`src/rtl/coin_pkg.sv`:
```
// Shared definitions for the coin acceptor and its downstream vending machine.
// Coin codes here must stay identical to the ones vending_machine decodes.
package coin_pkg;

    localparam logic [1:0] COIN_NONE = 2'b00;
    localparam logic [1:0] COIN_5    = 2'b01;
    localparam logic [1:0] COIN_10   = 2'b10;

    localparam int TALLY_W = 8;

    typedef enum logic [1:0] {
        IDLE = 2'd0,
        EMIT = 2'd1,
        GAP  = 2'd2
    } state_t;

    // Audit counters stick at all-ones instead of wrapping.
    function automatic logic [TALLY_W-1:0] sat_inc(input logic [TALLY_W-1:0] v);
        return (&v) ? v : v + 1'b1;
    endfunction

endpackage

```
`src/rtl/coin_debounce.sv`:
```
// One sensor channel: 2-flop synchroniser, symmetric debouncer and a
// registered one-cycle pulse on each debounced 0->1 transition.
module coin_debounce #(
    parameter int DEBOUNCE_CYCLES = 4
) (
    input  logic clk,
    input  logic rst,
    input  logic raw,
    output logic rise
);

    localparam logic [7:0] LAST = 8'(DEBOUNCE_CYCLES - 1);

    logic [1:0] sync;
    logic       level;
    logic [7:0] cnt;

    always_ff @(posedge clk or negedge rst) begin
        if (!rst) begin
            sync  <= '0;
            level <= 1'b0;
            cnt   <= '0;
            rise  <= 1'b0;
        end else begin
            sync <= {sync[0], raw};
            rise <= 1'b0;
            if (sync[1] == level) begin
                cnt <= '0;
            end else if (cnt == LAST) begin
                // Enough consecutive disagreeing samples: adopt the new level.
                level <= sync[1];
                cnt   <= '0;
                rise  <= sync[1];
            end else begin
                cnt <= cnt + 8'd1;
            end
        end
    end

endmodule

```
`src/rtl/coin_acceptor.sv`:
```
// Coin-slot front end: debounced sensor events become single-cycle coin codes,
// with lock/spacing rejection and saturating audit tallies.
module coin_acceptor
    import coin_pkg::*;
#(
    parameter int DEBOUNCE_CYCLES = 4,
    parameter int MIN_GAP         = 2
) (
    input  logic               clk,
    input  logic               rst,
    input  logic               coin5_i,
    input  logic               coin10_i,
    input  logic               lock,
    output logic [1:0]         coin,
    output logic               reject,
    output logic [TALLY_W-1:0] tally5,
    output logic [TALLY_W-1:0] tally10
);

    localparam int         NUM_CH   = 2;
    localparam logic [7:0] GAP_LOAD = 8'(MIN_GAP);

    logic [NUM_CH-1:0] raw;
    logic [NUM_CH-1:0] rise;

    assign raw = {coin10_i, coin5_i};

    generate
        for (genvar g = 0; g < NUM_CH; g++) begin : g_ch
            coin_debounce #(
                .DEBOUNCE_CYCLES(DEBOUNCE_CYCLES)
            ) u_deb (
                .clk  (clk),
                .rst  (rst),
                .raw  (raw[g]),
                .rise (rise[g])
            );
        end
    endgenerate

    state_t     state, state_nxt;
    logic [7:0] gap_cnt, gap_nxt;
    logic [1:0] coin_nxt;
    logic       reject_nxt;
    logic       inc5, inc10;

    always_comb begin
        state_nxt  = state;
        gap_nxt    = gap_cnt;
        coin_nxt   = COIN_NONE;
        reject_nxt = 1'b0;
        inc5       = 1'b0;
        inc10      = 1'b0;
        case (state)
            IDLE: begin
                if (rise == 2'b11) begin
                    // Ambiguous simultaneous coins are refused as one event.
                    reject_nxt = 1'b1;
                end else if (rise != 2'b00) begin
                    if (lock) begin
                        reject_nxt = 1'b1;
                    end else begin
                        state_nxt = EMIT;
                        coin_nxt  = rise[0] ? COIN_5 : COIN_10;
                        inc5      = rise[0];
                        inc10     = rise[1];
                    end
                end
            end
            EMIT: begin
                state_nxt  = GAP;
                gap_nxt    = GAP_LOAD;
                reject_nxt = |rise;
            end
            GAP: begin
                reject_nxt = |rise;
                gap_nxt    = gap_cnt - 8'd1;
                if (gap_cnt == 8'd1) state_nxt = IDLE;
            end
            default: state_nxt = IDLE;
        endcase
    end

    always_ff @(posedge clk or negedge rst) begin
        if (!rst) begin
            state   <= IDLE;
            gap_cnt <= '0;
            coin    <= COIN_NONE;
            reject  <= 1'b0;
            tally5  <= '0;
            tally10 <= '0;
        end else begin
            state   <= state_nxt;
            gap_cnt <= gap_nxt;
            coin    <= coin_nxt;
            reject  <= reject_nxt;
            if (inc5)  tally5  <= sat_inc(tally5);
            if (inc10) tally10 <= sat_inc(tally10);
        end
    end

endmodule

```
`config.mk`:
```
export PLATFORM = ihp-sg13g2
export DESIGN_NAME = coin_acceptor
export DESIGN_NICKNAME = d
export VERILOG_FILES = /design/src/rtl/coin_pkg.sv /design/src/rtl/coin_debounce.sv /design/src/rtl/coin_acceptor.sv
export SDC_FILE = /design/constraint.sdc
export NUM_CORES = 1
export LEC_CHECK = 0
export ABC_CLOCK_PERIOD_IN_PS = 1300
export BUFFER_PORTS_ARGS = -buffer_cell sg13g2_buf_2
export CAP_MARGIN = 40
export CORE_MARGIN = 24
export CORE_UTILIZATION = 30
export DETAILED_ROUTE_END_ITERATION = 8
export MAX_ROUTING_LAYER = Metal4
export RECOVER_POWER = 100
export SETUP_SLACK_MARGIN = 0.05
export SLEW_MARGIN = 20
export SYNTH_ARGS = -nofsm -noshare
export SYNTH_HDL_FRONTEND = slang
export SYNTH_SLANG_ARGS = --single-unit
```
`constraint.sdc`:
```
create_clock -name clk -period 1.3 [get_ports clk]
set_clock_uncertainty 0.2 [all_clocks]
set_input_delay 0.39 -clock clk [delete_from_list [all_inputs] [get_ports clk]]
set_output_delay 0.39 -clock clk [all_outputs]
set_load 0.005 [all_outputs]
```
Word-level counts from Yosys, hierarchy flattened
Cells that the tools add are included.
- register bits after elaboration: 53
- input bits: 5
- logic and storage cells: 78
- add/sub/neg operators: 5
- muxes and demuxes: 31
- eq/ne operators: 12
- bitwise gates (word level): 4
- reduce and logical (&&, ||, !) cells: 12
- operators with widths (cell ; count):
    adder 8 x 1 -> 8 bit, second input constant ; 4
    two-way mux 8 bit ; 4
    two-way mux 2 bit ; 9
    == test 8 x 2 -> 1 bit, second input constant ; 2
    case mux 8 bit (2 select lines) ; 1
    AND reduction 8 bit ; 2
    two-way mux 1 bit ; 15
    == test 8 x 1 -> 1 bit, second input constant ; 1
    inequality test 2 bit, second input constant ; 4
    AND reduction 2 bit ; 4
    subtractor 8 x 1 -> 8 bit, second input constant ; 1
    case mux 2 bit (3 select lines) ; 1
    == test 2 bit, second input constant ; 2
    inverter 1 bit ; 4
    AND reduction 4 bit ; 1
    nonzero test 2 bit ; 2
    OR reduction 2 bit ; 2
    == test 1 bit ; 2
    == test 2 x 1 -> 1 bit, second input constant ; 1
    zero test 2 bit ; 1
    case mux 1 bit (2 select lines) ; 1

Depth between registers and ports, before layout
Gate-level depths: netlist (run 1).
- depth after elaboration: 5
- gate-level depth with buffers: 5
- depth with buffers taken out: 5

Modules after synthesis
Synthesis (run 1) repeated with hierarchy kept, for this count alone.
- cells, all modules: 247
- area total of the unflattened synthesis: 4577.7 sq um
- by module, submodules not included (module ; area an instance (sq um) ; sequential area each (sq um) ; times used ; cells an instance):
    coin_acceptor ; 2621.7 ; 1420.7 ; 1 ; 151
    coin_debounce ; 978.0 ; 587.9 ; 2 ; 48

Worst setup path before layout (run 1)
OpenSTA, ideal clock, no wires.
- kind: input-to-reg
- from: in lock
- to: reg tally10[5]
- path buffers: 0
- arrival time: 0.983 ns
- cell stages on the path: 4
- data required time: 0.978 ns
- path slack: -0.005 ns
- setup time: 0.122 ns
- cell sequence: nor3_2 nand4_1 nor3_1 mux2_1
- longest elaborated chain between the ends: 5
- ends and longest elaborated chain (item ; line ; RTL):
    from (decl) ; coin_acceptor.sv:13 ; input logic lock,
    two-way mux 1 bit ; coin_acceptor.sv:60 ; if (lock) begin
    two-way mux 1 bit ; coin_acceptor.sv:59 ; end else if (rise != 2'b00) begin
    two-way mux 1 bit ; coin_acceptor.sv:56 ; if (rise == 2'b11) begin
    two-way mux 1 bit ; coin_acceptor.sv:54 ; case (state)
    AND reduction 2 bit (no source line) ; n/a ;
    to (signal assigned) ; coin_acceptor.sv:98 ; if (inc10) tally10 <= sat_inc(tally10);
    to (decl) ; coin_acceptor.sv:17 ; output logic [TALLY_W-1:0] tally10
No other way between the ends.
A chain may end at the register's enable or synchronous reset.

Final worst setup path (run 1)
- from: in lock
- to: reg tally10[3]
Same word-level chain as after synthesis.

==> results of run 1 <==
power groups by stage:
| stage | sequential (W) | clock [W] | combinational (W) |
|---|---|---|---|
| CTS | 0.00273 | 0.000630 | 0.000551 |
| detailed placement | 0.00277 | 0 | 0.000542 |
| global placement | 0.00275 | 0 | 0.000531 |
| finish | 0.00273 | 0.000604 | 0.000532 |
| floorplan | 0.00273 | 0 | 0.000361 |
| global route | 0.00277 | 0.000691 | 0.000603 |
worst min path at each step:
stage,start,end,slack [ps],cells after the start
2_1_floorplan,g_ch[0].u_deb.sync[0],g_ch[0].u_deb.sync[1],-20,0
4_1_cts,g_ch[1].u_deb.sync[0],g_ch[1].u_deb.sync[1],2,0
5_1_grt,coin10_i,g_ch[1].u_deb.sync[0],6,1
6_report,g_ch[0].u_deb.sync[0],g_ch[0].u_deb.sync[1],-0.5,0
3_5_place_dp,g_ch[1].u_deb.sync[0],g_ch[1].u_deb.sync[1],-10,0
3_3_place_gp,g_ch[1].u_deb.sync[0],g_ch[1].u_deb.sync[1],-10,0
routing by layer:
layer   share of wire  vias up
Metal5              0        -
Metal4          0.013        0
Metal3           0.43       17
Metal2           0.56      700
Metal1              -      909
cell type report:
cell class / instances / area, sq um
fillers: 867 / 8760
clock buffers: 9 / 131
clock inverters: 3 / 16.3
multi-input cells: 156 / 1630
flip-flops and latches: 53 / 2600
repair buffers: 48 / 359
inverters: 11 / 61.7
state kept, by name, indices dropped and copies added (netlist names), 4 cells and up:
register and cells:
gap_cnt 8, g_ch.u_deb.sync 4, tally10 8, g_ch.u_deb.cnt 16, tally5 8
stage by stage:
stage | instances | instance area [sq um] | total power [W] | hold slack [ps] | utilization
floorplan | 221 | 4300 | 0.00310 | -16.4 | -
global placement | 266 | 4680 | 0.00329 | -14.4 | 0.346
detailed placement | 266 | 4680 | 0.00331 | -12.2 | 0.346
CTS | 278 | 4830 | 0.00391 | 1.62 | 0.357
global route | 280 | 4790 | 0.00406 | 5.51 | 0.353
finish | 280 | 4790 | 0.00387 | -0.482 | 0.353
kinds of logic after synthesis:
logic type      count (synthesis)  share of synthesized area
buf+inv                        12                     0.0169
flops                          53                      0.605
simple gates                  105                      0.217
compound gates                 20                     0.0457
xor+xnor                       19                     0.0643
mux                            12                     0.0507
Yosys cell counts:
cell and n:
nor2b_1 7, dfrbpq_1 53, nor3_2 3, nor3_1 6, inv_2 2, nor4_1 5
a221oi_1 1, nand2_1 21, or2_1 3, a21o_1 2, buf_2 1, nand3b_1 1
nand2_2 2, and4_1 2, mux2_1 12, a21oi_1 5, a22oi_1 1, xnor2_1 8
o21ai_1 11, and2_1 6, inv_1 9, xor2_1 11, nand3_1 12, nor2_1 23
nand4_1 6, nand2b_1 8
critical path, stage by stage:
cell and delay, ps:
buf_2 60, nor3_2 140, nand2_1 180, inv_2 70, nand4_1 140, mux2_1 160
what timing repair did:
item                       CTS  global route
setup endpoints to repair    1             6
pin swaps                    0             3
resized for setup            1             2
setup buffers                0             2
==> metrics.md, run 1 <==
| Metric | Value |
|---|---|
| Peak Freq | `0.817 GHz` |
| Switching Fraction | `0.199` |
| Number of global-route vias before repair | `1682` |
| Post-DR vias/cell | `5.81` |
| Largest net degree at the start of global routing | `9` |
| Drt first pass iters | `4` |
| GRT Residual Overflow | `0` |
| CTS root buf | `buf_4` |
| R2r endpoint | `tally10[3]` |
| Drt drc | `0` |
| Area Overhead vs Synth | `11.6%` |
| Metal3 capacity usage during global routing | `0.0514` |
| Seq/Total Area, Yosys | `0.605` |
| Max clock buf depth | `2` |
| Unrepaired setup endpoints after global routing | `yes` |
| I/O pin cnt | `24` |
| Min cycle time layout | `1220 ps` |
| Die Width | `168 microns` |
| CP startpoint | `lock` |
| CP Class | `in2reg` |
| Critical Path RT | `1220 ps` |
| Unique masters post-synth | `26` |
| Final TNS setup | `0 ps` |
| Tap cells | `0` |
| Status | `finished, violations left` |
| Clock Latency Late Sink | `230 ps` |
| NetSw | `0.000771 W` |
| Number of port buffers | `23` |
| Combinational power share | `0.138` |
| Setup crit start kind | `input pin` |
| Clock Pin Slew Worst Setup and Hold Paths | `50 ps` |
| Metal3 wire len | `2650 microns` |
| CP Data Arrival Time | `1140 ps` |
| CTS Buf Count | `9` |
| Commonest non-fill, non-tap cells in the layout | `53 x dfrbpq_1, 42 x buf_1, 23 x nor2_1` |
| Critical R2R Launch | `state[1]` |
| Starting Density | `0.317` |
| VDD IR-drop max | `7.62 mV` |
| Class of the worst hold path | `reg2reg` |
| Crit Path Max Fanout | `4` |
| #FFs+latches synth | `53` |
| Die H | `168 microns` |
| Vias | `1626` |
| Syn Inst Count | `221` |
| Final Hold Viols | `2` |
| Top cell type's share of synthesized area | `0.605` |
| Metal2 Use GR | `0.0802` |
| Synth area leaders | `dfrbpq_1 61%, mux2_1 5.1%, nor2_1 3.9%` |
| Antenna violations before repair | `0` |
| Syn nets | `226` |
| Actual slew at the worst max-slew pin | `289 ps` |
| Final worst-path cycle share | `0.941` |
| DIE AREA | `28100 sq um` |
| Grt peak-use layer | `Metal2` |
| Fraction of layout cells with a size suffix above 1 | `0.0750` |
| LEAKAGE | `567 nW` |
| Dpl hpwl | `4680 microns` |
| Overall routing resource usage | `0.0445` |
| Final max-slew violation count | `0` |
| Routed Antenna Nets | `0` |
| Dominant cell type by area after synthesis | `dfrbpq_1` |
| Metal2 WL | `3440 microns` |
| Hold_ws | `-0.482 ps` |
| Avg WL per Cell | `22.0 microns` |
| First-pass GRT wire length | `10200 microns` |
| Row count | `30` |
| Gp weighted congestion | `0.612` |
| Metal4 WL post-DR | `83 microns` |
| Hold Buf Count CTS | `0` |
| P_int | `0.00310 W` |
| Violated checks | `negative hold slack` |
| Critical path endpoint | `tally10[3]` |
| Worst Setup End Kind | `register` |
| Max cap viols | `0` |
| Htree depth | `3` |
| N_diodes | `0` |
| Commonest non-fill, non-tap cell in the layout | `dfrbpq_1` |
| Setup WS post-layout | `76.1 ps` |
| CTS tree | `done` |
| Slew HR | `0.885` |
| Synth Area per Inst | `19.4 sq um` |
| Drt first-iter violations | `58` |
| Core Area | `13600 sq um` |
| Clock sinks | `53` |
| Worst reg2reg setup slack | `100 ps` |
| YS warnings | `1` |
| Worst R2R Path Depth | `5` |
| # setup viols final | `0` |
| Cell Pwr Density | `807 nW/um^2` |
| Max-fanout violation count | `0` |
| Clock power frac | `0.156` |
| Final WL | `6170 microns` |
| Layout net count | `284` |
| Flop pwr share | `0.706` |
| Mapped Area | `4290 sq um` |
| GRT Metal4 Usage | `0` |
| DP Worst Slack | `-120 ps` |
No activity file was read; power rests on OpenSTA's default activity.
==> run 2, diff against run 1 <==
--- a/config.mk
+++ b/config.mk
@@ -6,4 +6,5 @@
 export NUM_CORES = 1
 export LEC_CHECK = 0
+export ABC_AREA = 1
 export ABC_CLOCK_PERIOD_IN_PS = 1300
 export BUFFER_PORTS_ARGS = -buffer_cell sg13g2_buf_2
@@ -11,4 +12,5 @@
 export CORE_MARGIN = 24
 export CORE_UTILIZATION = 30
+export CTS_BUF_LIST = sg13g2_buf_8
 export DETAILED_ROUTE_END_ITERATION = 8
 export MAX_ROUTING_LAYER = Metal4
==> constraint.sdc (replaced) <==
create_clock -name clk -period 1.3 [get_ports clk]
set_clock_uncertainty 0.2 [all_clocks]
set_input_delay 0.39 -clock clk [delete_from_list [all_inputs] [get_ports clk]]
set_output_delay 0.39 -clock clk [all_outputs]
set_load 0.01 [all_outputs]
==> run 2 against run 1 <==
  * The flow now finishes without violations
  * Total power is 7.6% higher
  * Routed wire length is 4.5% higher
  * Worst setup slack worse by 10 ps
  * Global-route usage is 0.16 points higher
  * Critical path depth stayed put
  * Combinational power is 2% lower
  * Non-clock buffer count is 2 higher
  * First-iteration DRC count is 19% lower
  * Final cell count is 17% higher
  * Worst hold slack better by 83 ps
  * Critical path type is now reg2reg
==> metrics.md, run 2 <==
| Metric | Value |
|---|---|
| Main flop type after synthesis | `dfrbpq_1` |
| Final worst-path cycle share | `0.949` |
| Routed Antenna Nets | `0` |
| First-pass GRT wire length | `11000 microns` |
| I/O pin cnt | `24` |
| Htree depth | `3` |
| Critical Path RT | `1160 ps` |
| Commonest non-fill, non-tap cells in the layout | `51 x nand2_1, 51 x dfrbpq_1, 42 x buf_1` |
| Largest net degree at the start of global routing | `9` |
| Seq/Total Area, Yosys | `0.600` |
| Cell Pwr Density | `839 nW/um^2` |
| Min cycle time layout | `1230 ps` |
| Layout net count | `331` |
| Critical path's largest stage delay | `220 ps` |
| # setup viols final | `0` |
| Tap cells | `0` |
| Overall routing resource usage | `0.0461` |
| CTS Buf Count | `9` |
| Top cell type's share of synthesized area | `0.600` |
| Area post-placement | `4760 sq um` |
| CTS root buf | `buf_8` |
| Syn nets | `270` |
| Status | `completed` |
| Metal2 WL | `3630 microns` |
| Fraction of layout cells with a size suffix above 1 | `0.0703` |
| Peak Freq | `0.810 GHz` |
| CP Class | `reg2reg` |
| DIE AREA | `28300 sq um` |
| Vias | `1838` |
| Clock Pin Slew Worst Setup and Hold Paths | `30 ps` |
| Die H | `168 microns` |
| Unique masters post-synth | `21` |
| Flop pwr share | `0.658` |
| Dominant cell type by area after synthesis | `dfrbpq_1` |
| Antenna violations before repair | `0` |
| Core Area | `14100 sq um` |
| Finished Cell Area | `4960 sq um` |
| Actual slew at the worst max-slew pin | `227 ps` |
| GRT Residual Overflow | `0` |
| Slew HR | `0.909` |
| Top reg by flops | `g_ch.u_deb.cnt` |
| Combinational power share | `0.126` |
| YS warnings | `1` |
| Dpl hpwl | `4940 microns` |
| Area of the multi-input gates | `1550 sq um` |
| Final WL | `6450 microns` |
| Max-fanout violation count | `0` |
| Crit Path Max Fanout | `5` |
| Drt first-iter violations | `47` |
| Clock sinks | `53` |
| CTS tree | `done` |
| Worst R2R Path Depth | `6` |
| Gp weighted congestion | `0.602` |
| Most used cell, CP | `nor3_1` |
| Synth area leaders | `dfrbpq_1 60%, nand2_1 8.6%, nor2_1 6.0%` |
| Metal4 WL post-DR | `34 microns` |
| Row count | `31` |
| Synth Area per Inst | `16.3 sq um` |
| Max clock buf depth | `2` |
| Switching Fraction | `0.199` |
| Starting Density | `0.308` |
| Final max-slew violation count | `0` |
| Number of global-route vias before repair | `1907` |
| Drt drc | `0` |
| NetSw | `0.000827 W` |
| Synth top cells by count | `53 x dfrbpq_1, 51 x nand2_1, 36 x nor2_1` |
| Mapped Area | `4330 sq um` |
| Number of port buffers | `23` |
| Area Overhead vs Synth | `14.7%` |
| Clock Latency Late Sink | `170 ps` |
| Worst path cell trace | `nand2_2, nor3_1, buf_1, nand4_1, nor3_1, nor2_1` |
| Post-DR vias/cell | `5.62` |
| Number of flip-flops in the largest register | `16` |
| Final TNS setup | `0 ps` |
| Syn Inst Count | `265` |
| P_int | `0.00333 W` |
| Drt first pass iters | `4` |
| Unrepaired setup endpoints after global routing | `yes` |
| Critical path's slowest cell | `dfrbpq_2` |
| Final Hold Viols | `0` |
| Class of the worst hold path | `reg2reg` |
| LEAKAGE | `586 nW` |
| Clock power frac | `0.216` |
| Metal3 wire len | `2780 microns` |
| Count leader, synth | `dfrbpq_1` |
| CP Data Arrival Time | `1090 ps` |
| Fill cell count | `923` |
| N_diodes | `0` |
| VDD IR-drop max | `6.00 mV` |
| Setup crit start kind | `register` |
| Worst Hold Path Cells | `1` |
| Avg WL per Cell | `19.7 microns` |
| Worst Setup End Kind | `register` |
| Max cap viols | `0` |
| Postcts setup bufs | `0` |
| Die Width | `168 microns` |
| #FFs+latches synth | `53` |
| FF/Latch Area | `2600 sq um` |
==> run 2: what timing repair did <==
| item | 4_1_cts | 5_1_grt |
|---|---|---|
| hold endpoints to repair | 2 | 0 |
| hold buffers | 2 | 0 |
| setup endpoints to repair | 0 | 14 |
| resized for setup | 0 | 4 |
==> run 2: kinds of logic (layout without fill, tap and decap cells) <==
kind of cell              Yosys count  count (layout)  synth area share
AOI/OAI and AO/OA                  20              20            0.0432
xor gates and xnor gates            7               7            0.0235
buffers and inverters              33              95            0.0415
DFF                                53              53             0.600
and+or+nand+nor                   152             152             0.292
==> run 2: power by group through the flow <==
stage	clock, W	combinational, W	sequential (W)
floorplan	0	0.000359	0.00274
global route	0.000986	0.000605	0.00277
global placement	0	0.000522	0.00275
finish	0.000898	0.000524	0.00274
detailed placement	0	0.000531	0.00276
CTS	0.000924	0.000538	0.00274
==> run 2: worst max-delay path: cells and delay by family, from the launching register on <==
family,cells,cell delay [ps]
and+or+nand+nor,5,530
DFF,1,220
buffers and inverters,1,170
==> run 2: routing by layer <==
metal   share of wire  global-route usage
Metal3           0.43              0.0556
Metal5              0                   -
Metal2           0.56              0.0799
Metal4         0.0053                   0
==> run 2: worst paths after layout <==
check                               startpoint              endpoint  slack, ps
max reg2reg                          tally5[0]             tally5[6]         70
min reg2reg                g_ch[0].u_deb.level    g_ch[0].u_deb.rise         80
min in group asynchronous                  rst  g_ch[1].u_deb.cnt[5]        330
min                        g_ch[0].u_deb.level    g_ch[0].u_deb.rise         80
max                                  tally5[0]             tally5[6]         70
max in group asynchronous                  rst            gap_cnt[2]         90
==> run 2: metrics by stage <==
| stage | utilization | hold slack (ps) | power [W] | setup WS (ps) | std cells |
|---|---|---|---|---|---|
| floorplan | - | -16.4 | 0.00310 | 48.6 | 265 |
| global placement | 0.338 | -15.3 | 0.00327 | 9.19 | 313 |
| detailed placement | 0.338 | -15.8 | 0.00329 | -4.49 | 313 |
| CTS | 0.357 | 86.4 | 0.00420 | 94.0 | 327 |
| global route | 0.353 | 85.6 | 0.00436 | 10.7 | 327 |
| finish | 0.353 | 82.1 | 0.00416 | 66.0 | 327 |
==> run 2: final cells by class <==
cell class,instances,share of cell area
Sequential cell,53,0.524
Inverter,33,0.0362
Timing Repair Buffer,50,0.0819
Multi-Input combinational cell,179,0.312
Clock buffer,9,0.0428
Clock inverter,3,0.00329
==> run 3, diff against run 2 <==
- CTS_BUF_LIST: sg13g2_buf_8 -> default
==> run 3 against run 2 <==
  * Core utilization shrank 0.32 points
  * Routed wire length is essentially flat
  * Die area is the same
  * Sequential share of layout area grew 0.52 points
  * Global-route usage is essentially flat
  * Sequential power is essentially flat
  * Combinational power grew 4.6%
  * Via count shrank 1.1%
  * Non-clock buffer count is the same
  * Final cell count is the same
  * Count of clock-buffer cells in the layout is the same
  * Worst hold slack lost 38 ps
  * Critical path type unchanged
==> metrics.md, run 3 (synthesis results as in run 2) <==
| Metric | Value |
|---|---|
| Status | `completed` |
| Overall routing resource usage | `0.0458` |
| N_diodes | `0` |
| Worst Setup End Kind | `register` |
| Drt first pass iters | `4` |
| Actual slew at the worst max-slew pin | `225 ps` |
| Core Area | `14100 sq um` |
| Class of the worst hold path | `in2reg` |
| Largest net degree at the start of global routing | `9` |
| Avg WL per Cell | `19.7 microns` |
| Slew HR | `0.910` |
| Vias | `1817` |
| Drt drc | `0` |
| Final Hold Viols | `0` |
| Tap cells | `0` |
| CP Data Arrival Time | `1120 ps` |
| Top reg by flops | `g_ch.u_deb.cnt` |
| CTS root buf | `buf_4` |
| Final max-slew violation count | `0` |
| Die H | `168 microns` |
| Final worst-path cycle share | `0.928` |
| Crit Path Max Fanout | `5` |
| Cell Pwr Density | `790 nW/um^2` |
| I/O pin cnt | `24` |
| DIE AREA | `28300 sq um` |
| CP Class | `reg2reg` |
| Clock sinks | `53` |
| Max clock buf depth | `2` |
| Drt first-iter violations | `47` |
| Gp weighted congestion | `0.602` |
| Max cap viols | `0` |
| Worst path cell trace | `nand2_2, nor3_2, buf_1, nand4_1, nor3_1, nor2_1` |
| Setup WS post-layout | `93.9 ps` |
| Area Overhead vs Synth | `13.6%` |
| # setup viols final | `0` |
| Clock Latency Late Sink | `230 ps` |
| VDD IR-drop max | `5.43 mV` |
| Htree depth | `3` |
| Critical Path RT | `1220 ps` |
| Setup crit start kind | `register` |
| Combinational power share | `0.141` |
| Die Width | `168 microns` |
| CTS Buf Count | `9` |
| Critical path's slowest cell | `dfrbpq_1` |
| Layout net count | `331` |
| Unrepaired setup endpoints after global routing | `yes` |
| Final WL | `6450 microns` |
| Number of global-route vias before repair | `1898` |
| Min cycle time layout | `1210 ps` |
| Switching Fraction | `0.204` |
| Flop pwr share | `0.704` |
| Post-layout instance count excluding filler cells | `327` |
| Dpl hpwl | `4940 microns` |
| Number of port buffers | `23` |
| First-pass GRT wire length | `11000 microns` |
| Commonest non-fill, non-tap cell in the layout | `nand2_1` |
| Max-fanout violation count | `0` |
| NetSw | `0.000790 W` |
| P_int | `0.00309 W` |
| Starting Density | `0.308` |
| Placed insts | `313` |
| Number of flip-flops in the largest register | `16` |
| Row count | `31` |
| GRT Residual Overflow | `0` |
| Routed Antenna Nets | `0` |
| Critical path's largest stage delay | `230 ps` |
| DP Worst Slack | `-4.49 ps` |
| Postcts setup bufs | `0` |
| Antenna violations before repair | `0` |
| Fraction of layout cells with a size suffix above 1 | `0.0917` |
| CTS tree | `done` |
| Commonest non-fill, non-tap cells in the layout | `51 x nand2_1, 50 x dfrbpq_1, 37 x buf_1` |
| Peak Freq | `0.829 GHz` |
| Clock Pin Slew Worst Setup and Hold Paths | `50 ps` |
| LEAKAGE | `587 nW` |
| Post-DR vias/cell | `5.56` |
| Clock power frac | `0.155` |
-- run 3: path summary, 6_finish.rpt --
path | from | endpoint | slack, ps | cells past startpoint
worst max-delay path | tally5[1] | tally5[6] | 90 | 6
worst min-delay path | coin10_i | g_ch[1].u_deb.sync[0] | 40 | 1
worst max register to register | tally5[1] | tally5[6] | 90 | 6
worst min register to register | g_ch[0].u_deb.level | g_ch[0].u_deb.rise | 90 | 1
max in group asynchronous | rst | gap_cnt[2] | 150 | 3
min in group asynchronous | rst | g_ch[1].u_deb.cnt[5] | 270 | 1
-- run 3: repair_timing --
action                                  4_1_cts  5_1_grt
endpoints found under the hold margin         2        0
endpoints found under the setup margin        1       17
pin swaps                                     0        2
resized for setup                             1        9
hold buffers                                  2        0
-- run 3: through the flow --
stage                     instance area [sq um]  power [W]   util  TNS [ps]  hold slack, ps
final                                      4920    0.00388  0.350         0            43.6
after global routing                       4920    0.00408  0.350         0            11.2
after CTS                                  4940    0.00390  0.351         0            28.3
after detailed placement                   4760    0.00329  0.338     -11.4           -15.8
after global placement                     4760    0.00327  0.338         0           -15.3
after floorplan                            4330    0.00310      -         0           -16.4
-- run 3: power groups by stage --
stage / sequential (W) / combinational (W) / clock [W]
CTS: 0.00273 / 0.000541 / 0.000626
global route: 0.00276 / 0.000629 / 0.000687
floorplan: 0.00274 / 0.000359 / 0
detailed placement: 0.00276 / 0.000531 / 0
global placement: 0.00275 / 0.000522 / 0
finish: 0.00273 / 0.000548 / 0.000602
-- run 3: critical path, delay by kind of cell, from the launching register on --
family,cells,cell delay [ps]
and+or+nand+nor,5,510
DFF,1,230
buffers and inverters,1,150
-- run 3: area by class of cell --
| type | instances | area (sq um) |
|---|---|---|
| clock inverter | 3 | 16.3 |
| sequential | 53 | 2600 |
| inverter | 33 | 180 |
| clock buffer | 9 | 131 |
| multi-input combinational | 179 | 1560 |
| fill | 923 | 9140 |
| timing repair buffer | 50 | 430 |
-- run 3: per-layer routing --
layer   GRT usage  up-vias  routed length [microns]
Metal3     0.0555        9                     2780
Metal2     0.0789      781                     3630
Metal4          0        0                       41
Metal1          -     1027                        -
Metal5          -        -                        0
